--- src/rtl/cla_pkg.sv ---
// Shared constants and sizing helpers for the carry-lookahead adder.
// The lookahead tree is built from identical 4-lane blocks; these helpers
// tell the top level how many blocks sit at each level of that tree.
package cla_pkg;

   localparam int CLA_GROUP = 4;

   // Number of 4-lane groups needed to cover 'width' lanes, i.e. ceil(width/4).
   function automatic int claNumGroups(input int width);
      return (width + CLA_GROUP - 1) / CLA_GROUP;
   endfunction

   // Number of nodes present at a given level of the tree.
   // Level 0 is the individual bit lanes; each level above groups the one below by four.
   function automatic int claLevelCount(input int width, input int level);
      int count;
      count = width;
      for (int i = 0; i < level; i++) begin
         count = claNumGroups(count);
      end
      return count;
   endfunction

   // Number of block levels required until a single block covers the whole word.
   // Widths up to 4 need one level, up to 16 two, up to 64 three, and so on.
   function automatic int claNumLevels(input int width);
      int count;
      int levels;
      count  = claNumGroups(width);
      levels = 1;
      while (count > 1) begin
         count  = claNumGroups(count);
         levels = levels + 1;
      end
      return levels;
   endfunction

endpackage

--- src/rtl/cla_block4.sv ---
// Four-lane carry-lookahead block.
// Takes generate/propagate for four lanes plus a carry into lane 0 and returns
// the carry out of every lane in flat two-level form, together with the group
// generate and propagate. The same block serves bit lanes and group lanes alike.
module cla_block4 (
   input  logic [3:0] g_i,
   input  logic [3:0] p_i,
   input  logic       cin_i,
   output logic [3:0] carry_o,
   output logic       groupG_o,
   output logic       groupP_o
);

   // Flat lookahead equations: every carry is a sum of products of g, p and cin,
   // so no carry waits on the one below it.
   always_comb begin
      carry_o  = 4'b0000;
      groupG_o = 1'b0;
      groupP_o = 1'b0;

      carry_o[0] = g_i[0]
                 | (p_i[0] & cin_i);

      carry_o[1] = g_i[1]
                 | (p_i[1] & g_i[0])
                 | (p_i[1] & p_i[0] & cin_i);

      carry_o[2] = g_i[2]
                 | (p_i[2] & g_i[1])
                 | (p_i[2] & p_i[1] & g_i[0])
                 | (p_i[2] & p_i[1] & p_i[0] & cin_i);

      groupG_o   = g_i[3]
                 | (p_i[3] & g_i[2])
                 | (p_i[3] & p_i[2] & g_i[1])
                 | (p_i[3] & p_i[2] & p_i[1] & g_i[0]);

      groupP_o   = &p_i;

      carry_o[3] = groupG_o | (groupP_o & cin_i);
   end

endmodule

--- src/rtl/carry_lookahead_sumador.sv ---
// N-bit registered adder built on a hierarchical carry-lookahead tree.
// Level 1 blocks see the bit lanes, each higher level sees the group G/P of
// the level below, and carries flow back down from the single top block, whose
// carry-in is CarryIn. Lanes past the end of a level are padded with g=0, p=0
// so they neither generate nor pass a carry. The sum and carry-out are
// registered once, giving one cycle of latency.
module carry_lookahead_sumador
   import cla_pkg::*;
#(
   parameter int N = 32
) (
   input  logic         clk,
   input  logic         rst,
   input  logic [N-1:0] Operando1,
   input  logic [N-1:0] Operando2,
   input  logic         CarryIn,
   output logic [N-1:0] Resultado,
   output logic         CarryOut
);

   localparam int LEVELS = claNumLevels(N);

   logic [N-1:0] genBit;
   logic [N-1:0] propBit;
   logic [N-1:0] resultado_d;
   logic [N-1:0] resultado_q;
   logic         carryOut_d;
   logic         carryOut_q;

   assign genBit  = Operando1 & Operando2;
   assign propBit = Operando1 ^ Operando2;

   for (genvar l = 1; l <= LEVELS; l++) begin : gLevel
      localparam int NIN  = claLevelCount(N, l - 1);
      localparam int NOUT = claLevelCount(N, l);
      localparam int NPAD = NOUT * CLA_GROUP;

      logic [NPAD-1:0] gIn;
      logic [NPAD-1:0] pIn;
      logic [NPAD-1:0] cIn;
      logic [NPAD-1:0] cLane;
      logic [NOUT-1:0] gOut;
      logic [NOUT-1:0] pOut;
      logic [NOUT-1:0] cNode;
      logic            unusedLevel;

      if (l == 1) begin : gSrcBits
         assign gIn[NIN-1:0] = genBit;
         assign pIn[NIN-1:0] = propBit;
      end else begin : gSrcLower
         assign gIn[NIN-1:0] = gLevel[l-1].gOut;
         assign pIn[NIN-1:0] = gLevel[l-1].pOut;
      end

      if (NPAD > NIN) begin : gPad
         assign gIn[NPAD-1:NIN] = '0;
         assign pIn[NPAD-1:NIN] = '0;
      end

      if (l == LEVELS) begin : gTop
         assign cNode = CarryIn;
      end else begin : gFromAbove
         assign cNode = gLevel[l+1].cIn[NOUT-1:0];
      end

      for (genvar b = 0; b < NOUT; b++) begin : gBlock
         logic [CLA_GROUP-1:0] blkCarry;

         cla_block4 uBlock (
            .g_i      (gIn[b*CLA_GROUP +: CLA_GROUP]),
            .p_i      (pIn[b*CLA_GROUP +: CLA_GROUP]),
            .cin_i    (cNode[b]),
            .carry_o  (blkCarry),
            .groupG_o (gOut[b]),
            .groupP_o (pOut[b])
         );

         assign cLane[b*CLA_GROUP +: CLA_GROUP] = blkCarry;
         assign cIn[b*CLA_GROUP +: CLA_GROUP]   = {blkCarry[CLA_GROUP-2:0], cNode[b]};
      end

      // The top block's G/P, the padded lanes' carries and the lane carry-outs
      // of the upper levels have no consumer; they are folded here on purpose.
      assign unusedLevel = ^{gOut, pOut, cIn, cLane};
   end

   // Sum bits take the lookahead carry into each lane; carry-out is the carry
   // leaving lane N-1 itself, never a padded lane above it.
   always_comb begin
      resultado_d = propBit ^ gLevel[1].cIn[N-1:0];
      carryOut_d  = gLevel[1].cLane[N-1];
   end

   // Single output register, loaded every cycle and cleared as soon as reset rises.
   always_ff @(posedge clk or posedge rst) begin
      if (rst) begin
         resultado_q <= '0;
         carryOut_q  <= 1'b0;
      end else begin
         resultado_q <= resultado_d;
         carryOut_q  <= carryOut_d;
      end
   end

   assign Resultado = resultado_q;
   assign CarryOut  = carryOut_q;

endmodule

--- config.mk ---
export PLATFORM = asap7
export DESIGN_NAME = carry_lookahead_sumador
export DESIGN_NICKNAME = d
export VERILOG_FILES = /design/src/rtl/cla_pkg.sv /design/src/rtl/cla_block4.sv /design/src/rtl/carry_lookahead_sumador.sv
export SDC_FILE = /design/constraint.sdc
export NUM_CORES = 1
export LEC_CHECK = 0
export BUFFER_PORTS_ARGS = -buffer_cell BUFx4_ASAP7_75t_R
export CAP_MARGIN = 20
export CORE_ASPECT_RATIO = 0.6
export CORE_MARGIN = 1
export CORE_UTILIZATION = 40
export CORNER = WC
export DETAILED_ROUTE_END_ITERATION = 6
export PLACE_DENSITY = 0.67
export SYNTH_ARGS = -nofsm -noshare
export SYNTH_HDL_FRONTEND = slang
export SYNTH_SLANG_ARGS = --single-unit
export TNS_END_PERCENT = 1
--- constraint.sdc ---
# times in ps, capacitances in fF
create_clock -name clk -period 1280 [get_ports clk]
set_input_delay 256 -clock clk [delete_from_list [all_inputs] [get_ports clk]]
set_output_delay 256 -clock clk [all_outputs]
set_load 5 [all_outputs]
==> flow_summary.toml, run 1 <==
[clock_tree]
clockRootBuffer = "BUFx4"
numCtsBuffers = 5
cts_resized = 0
h-tree-depth = 2
cts_setup_buffers = 0
clk_pin_slew_ps = 30
cts.path.max_buffers = 2
clkSinkCount = 33
cts_tree = "built"
cts_hold_buf = 0

[power_and_ir_drop]
power_w = 0.0000916
ir_worst_vdd_mv = 0.467
p_leak_nw = 480
p_per_area_mw_per_mm2 = 1870

[critical_path]
slowest_delay_ps = 55
critPathKind = "primary input to register"
path_cells = "BUFx4 > FAx1 > INVx1 > MAJx2 > OA21x2 > AO22x2 > AO211x2 > AO21x2 > AO31x2 > INVx1 > FAx1 > XOR2x2"
cp-start-kind = "primary input"
slowest_stage = "XOR2x2"
worstPathRequired_ps = 1327
cp-end-kind = "register"
cp_max_fo = 5
worst_ep_arrival_time_ps = 748

[detailed_routing]
drt_iter0_drc = 63
dr_wl_m3_um = 275
first_pass_iters = 3
viasPerCell = 5.68
drc = 0
route.vias.total = 2454
wl_per_cell_um = 1.54
ant_nets = 0
drt_wl_total_um = 664
wl_m2_um = 257
routed-wl-m4_um = 83

[yosys]
synth_area_per_cell_sq_um = 0.145
syn-cell-area_sq_um = 35.3
ys_seq_area_share_pct = 35.4
ys_warn_count = 1
synthCells = 243
synth_cell_type_count = 29
synth-seq-cells = 33

[floorplanning]
dieArea_sq_um = 131
die_h_um = 9.28
rows = 26
die-width_um = 14.1
io_pins = 100
fp.coreArea_sq_um = 84.9
start_util_pct = 41.6

[timing]
slew_violations = 0
min_period_ps = 701
fmaxAchievable_mhz = 1430
max_slew.worst_pin.slew_ps = 226
hold_violations = 0
setup_viol = 0
rsz0062_at_grt = "no"
finalCritPeriodShare_pct = 54.7
setup_tns_ps = 0
max-slew-margin-rel_pct = 29.3

[layout]
syn2layout_area_growth_pct = 38.7
fin_nets = 457
final_common_cell = "BUFx4"
drive_gt1_share_pct = 55.8
layout_common_cells = "104 x BUFx4, 56 x INVx1, 39 x XOR2x2"
antennaDiodeCount = 0
fillers = 463

[worst_hold_path]
hold_path.class = "primary input to register"

[global_route]
grtUsageTotal_pct = 6.44
overflow = 0
grt_pass1_wl_mm = 1.07
grt_pass1_vias = 2482
grt_max_degree = 34

[status]
outcome = "finished clean"

[placed_design]
port_buffers = 99
place.gp.congestion = 0.524
hpwlAfterDp_um = 589

[job]
drv_cap = 0
[cells by family (layout without fill, tap and decap cells)]
logic type / count (synthesis) / in the layout / synth area share (%)
buffers and inverters: 58 / 163 / 7.48
xor gates and xnor gates: 50 / 50 / 22.8
and+or+nand+nor: 35 / 35 / 8.88
adders and majority gates: 34 / 34 / 14.7
DFF: 33 / 33 / 35.4
AOI/OAI and AO/OA: 32 / 32 / 10.6
other: 1 / 33 / 0.124
[metrics by stage]
| step | std cells | hold slack [ps] | worst slack, ps | cell area, sq um | utilization, % |
|---|---|---|---|---|---|
| after global routing | 432 | 225 | 566 | 48.9 | 57.6 |
| after floorplan | 275 | 271 | 540 | 36.7 | - |
| after CTS | 432 | 226 | 578 | 48.9 | 57.6 |
| after detailed placement | 425 | 314 | 496 | 48.2 | 56.7 |
| final | 432 | 227 | 579 | 48.9 | 57.6 |
| after global placement | 425 | 313 | 501 | 48.2 | 56.7 |
[per-layer routing]
metal / GRT usage (%) / part of all wire, % / vias to the layer above
M7: 0 / 0 / -
M6: 0 / 0 / 0
M5: 3.29 / 7.2 / 0
M4: 3.81 / 13 / 51
M3: 10.5 / 41 / 144
M2: 14.5 / 39 / 1288
M1: - / - / 971
[path summary, 6_finish.rpt]
kind                         startpoint       endpoint  slack (ps)  depth (start not counted)
max                        Operando2[0]  Resultado[25]         579                         12
min                             CarryIn   Resultado[0]         227                          3
max in group asynchronous           rst  Resultado[28]         985                          2
min in group asynchronous           rst  Resultado[21]         241                          2
[state kept, by name, summed over array words and instances (netlist names)]
name       flops
Resultado     32
CarryOut       1
[cells in the mapped netlist]
library cell	number	area [sq um]
OR2x2	3	0.262
XNOR2x1	1	0.175
FAx1	10	2.04
AND4x2	1	0.117
XOR2x2	39	6.25
AOI211x1	1	0.175
AO221x2	1	0.160
AO31x2	1	0.233
OA21x2	2	0.204
AO21x1	13	1.14
OAI21x1	3	0.350
TIEHIx1	1	0.0437
BUFx6f	1	0.146
AND3x1	9	0.787
INVx1	57	2.49
AO211x2	1	0.233
AO21x2	1	0.102
OA211x2	3	0.350
XOR2x1	1	0.175
OA22x2	1	0.146
OR4x1	3	0.306
XNOR2x2	9	1.44
AND2x2	18	1.57
DFFASRHQNx1	33	12.5
AO221x1	1	0.146
NAND2x1	1	0.0875
MAJx2	24	3.15
AO22x2	1	0.146
AOI21x1	3	0.350
[where the power goes]
part / switching [W] / leakage [nW] / internal [W]
sequential: 0.00000136 / 82.5 / 0.0000279
combinational: 0.0000225 / 385 / 0.0000240
clock: 0.00000724 / 12.5 / 0.00000814
[final cells by class]
| class | instances | area (sq um) | area share [%] |
|---|---|---|---|
| Clock buffer | 7 | 0.758 | 1.55 |
| Inverter | 57 | 2.51 | 5.12 |
| Multi-Input combinational cell | 151 | 20.1 | 41.1 |
| Sequential cell | 33 | 12.5 | 25.6 |
| Tap cell | 52 | 1.52 | 3.10 |
| Tie cell | 33 | 1.44 | 2.95 |
| Timing Repair Buffer | 99 | 10.1 | 20.6 |
[critical path: cells and delay by family]
family                   cells  cell delay [ps]
AO/OA/AOI/OAI                5              230
adder cells (fa/ha/maj)      3              112
buffers and inverters        3               92
XOR/XNOR                     1               55
Note: power is estimated with default switching activity, not from simulation.
==> run 2, diff against run 1 <==
--- a/config.mk
+++ b/config.mk
@@ -5,6 +5,7 @@
 export SDC_FILE = /design/constraint.sdc
 export NUM_CORES = 1
 export LEC_CHECK = 0
+export ABC_AREA = 1
 export BUFFER_PORTS_ARGS = -buffer_cell BUFx4_ASAP7_75t_R
 export CAP_MARGIN = 20
 export CORE_ASPECT_RATIO = 0.6
@@ -12,7 +13,7 @@
 export CORE_UTILIZATION = 40
 export CORNER = WC
 export DETAILED_ROUTE_END_ITERATION = 6
-export PLACE_DENSITY = 0.67
+export PLACE_DENSITY = 0.69
 export SYNTH_ARGS = -nofsm -noshare
 export SYNTH_HDL_FRONTEND = slang
 export SYNTH_SLANG_ARGS = --single-unit
==> constraint.sdc (replaced) <==
# times in ps, capacitances in fF
create_clock -name clk -period 630 [get_ports clk]
set_input_delay 126 -clock clk [delete_from_list [all_inputs] [get_ports clk]]
set_output_delay 126 -clock clk [all_outputs]
set_load 5 [all_outputs]
==> run 2 against run 1 <==
  * Synthesized cell count increased by 23%
  * Highest routed layer unchanged
  * Global-route usage decreased by 0.30 points
  * Routed wire length increased by 0.30%
  * Worst setup slack got worse by 440 ps
  * Critical path depth unchanged
  * Largest power group unchanged
==> flow_summary.toml, run 2 <==
[status]
outcome = "finished clean"

[clock_tree]
cts_resized = 0
cts.path.max_buffers = 2
cts_setup_buffers = 0
numCtsBuffers = 5
clockRootBuffer = "BUFx4"
clkSinkCount = 33
clk_pin_slew_ps = 32
cts_tree = "built"
cts_hold_buf = 0
h-tree-depth = 2

[layout]
antennaDiodeCount = 0
final_common_cell = "BUFx4"
syn2layout_area_growth_pct = 36.3
largest_register_ffs = 32
final_area_sq_um = 52.5
fillers = 541
layout_common_cells = "104 x BUFx4, 81 x INVx1, 33 x DFFASRHQNx1, 33 x TIEHIx1, 25 x NAND2x1"
fin_nets = 516
instances_no_fill = 494
drive_gt1_share_pct = 42.0

[global_route]
grtUsageTotal_pct = 6.14
grt_max_degree = 34
grt_pass1_wl_mm = 1.12
grt_pass1_vias = 2717
overflow = 0

[detailed_routing]
wl_per_cell_um = 1.35
route.vias.total = 2662
viasPerCell = 5.39
drt_iter0_drc = 36
wl_m2_um = 259
ant_nets = 0
topRoutingLayerUsed = "M5"
drc = 0
first_pass_iters = 4
dr_wl_m3_um = 277
drt_wl_total_um = 666
routed-wl-m4_um = 77

[yosys]
synth_top_area_share_pct = 32.5
synthTopCellsByArea = "DFFASRHQNx1 32%, INVx1 9.3%, XNOR2x2 8.7%, XOR2x2 7.9%, AOI21x1 6.1%"
ys_warn_count = 1
syn-cell-area_sq_um = 38.5
synth.most_common_cell = "INVx1"
synth_cell_type_count = 28
synthCells = 300
synth_area_per_cell_sq_um = 0.128
ys_seq_area_share_pct = 32.5
synth_flop_cell = "DFFASRHQNx1"
synthArstFlopShare_pct = 100
synthTopCellsByCount = "82 x INVx1, 33 x DFFASRHQNx1, 25 x NAND2x1"
synth-seq-cells = 33
yosysTopAreaCell = "DFFASRHQNx1"

[timing]
rsz0062_at_grt = "no"
hold_violations = 0
whs_ps = 101
max-slew-margin-rel_pct = 32.0
slew_violations = 0
min_period_ps = 495
setup_tns_ps = 0
max_slew.worst_pin.slew_ps = 218
setup_viol = 0
finalCritPeriodShare_pct = 78.6
fmaxAchievable_mhz = 2020

[power_and_ir_drop]
p_leak_nw = 501
p_per_area_mw_per_mm2 = 3660
pwr-share-seq_pct = 31.1
power_w = 0.000192
power.switching_w = 0.0000704
clkPwrFrac_pct = 17.2
p_comb_share_pct = 51.7
p_sw_share_pct = 36.6
ir_worst_vdd_mv = 1.14
internal_power_w = 0.000121

[placed_design]
hpwlAfterDp_um = 616
place_inst = 486
place.gp.congestion = 0.526
port_buffers = 99
placed_area_sq_um = 51.7

[floorplanning]
rows = 27
fp.coreArea_sq_um = 92.1
io_pins = 100
die-width_um = 14.7
start_util_pct = 41.8
die_h_um = 9.60
dieArea_sq_um = 141

[job]
drv_cap = 0

[critical_path]
cp-start-kind = "primary input"
worstPathRequired_ps = 677
cp_max_fo = 5
worst_ep_arrival_time_ps = 543
cp-end-kind = "register"
critPathKind = "primary input to register"

[worst_hold_path]
holdPathEnd = "Resultado[0]"
holdPathStages = 3
min_from = "CarryIn"
hold_path.class = "primary input to register"
run 2: cell count changes in the layout (fill, tap and decap cells not counted), moves of 17 or more:
cell / previous run / this run
AOI21x1: 3 / 20
INVx1: 56 / 81
MAJx2: 24 / 4
NAND2x1: 1 / 25
NOR2x1: 0 / 18
XOR2x2: 39 / 19
run 2: worst max path at each step:
| stage | slack (ps) | startpoint | end |
|---|---|---|---|
| after floorplan | 109 | Operando2[0] | Resultado[25] |
| after global placement | 58 | Operando2[0] | Resultado[25] |
| after detailed placement | 50 | Operando2[0] | Resultado[29] |
| after CTS | 134 | Operando2[0] | Resultado[29] |
| after global routing | 118 | Operando2[0] | Resultado[29] |
| final | 135 | Operando2[0] | Resultado[29] |
run 2: kinds of logic after synthesis:
family          after synthesis  share of synthesized area (%)
buf+inv                      84                           9.65
simple gates                 76                           18.8
flops                        33                           32.5
fa+ha+maj                    14                           6.66
xor+xnor                     43                           18.0
other cells                   1                          0.114
compound gates               49                           14.3
run 2: metal layers:
metal,vias up,GRT usage [%]
M7,-,0
M6,0,0
M5,0,3.28
M4,49,2.93
M3,134,10.7
M2,1379,13.5
M1,1100,-
run 2: area by class of cell:
type	instances	area, sq um	area share (%)
Multi-Input combinational cell	182	22.3	42.4
Sequential cell	33	12.5	23.8
Timing Repair Buffer	100	10.2	19.4
Inverter	84	3.73	7.11
Tap cell	54	1.57	3.00
Tie cell	33	1.44	2.75
Clock buffer	7	0.758	1.44
Clock inverter	1	0.0729	0.139
run 2: metrics by stage:
stage	worst slack [ps]	util, %
after global placement	57.6	56.1
after detailed placement	50.0	56.1
after CTS	134	57.0
after global routing	118	57.0
after floorplan	109	-
final	135	57.0
run 2: power by group through the flow:
stage	Sequential [W]	Combinational (W)	Clock [W]
floorplan	0.0000606	0.0000657	0
global placement	0.0000608	0.0000997	0
detailed placement	0.0000610	0.000100	0
CTS	0.0000599	0.000100	0.0000337
global route	0.0000602	0.000104	0.0000352
finish	0.0000598	0.0000993	0.0000329
run 2: worst max-delay path, stage by stage:
cell and delay (ps):
BUFx4 36, FAx1 43, INVx2 31, AOI21x1 23, OAI21x1 17, AOI21x1 27, OAI21x1 25, AOI21x1 53
OAI21x1 41, INVx1 29, FAx1 32, XOR2x2 56
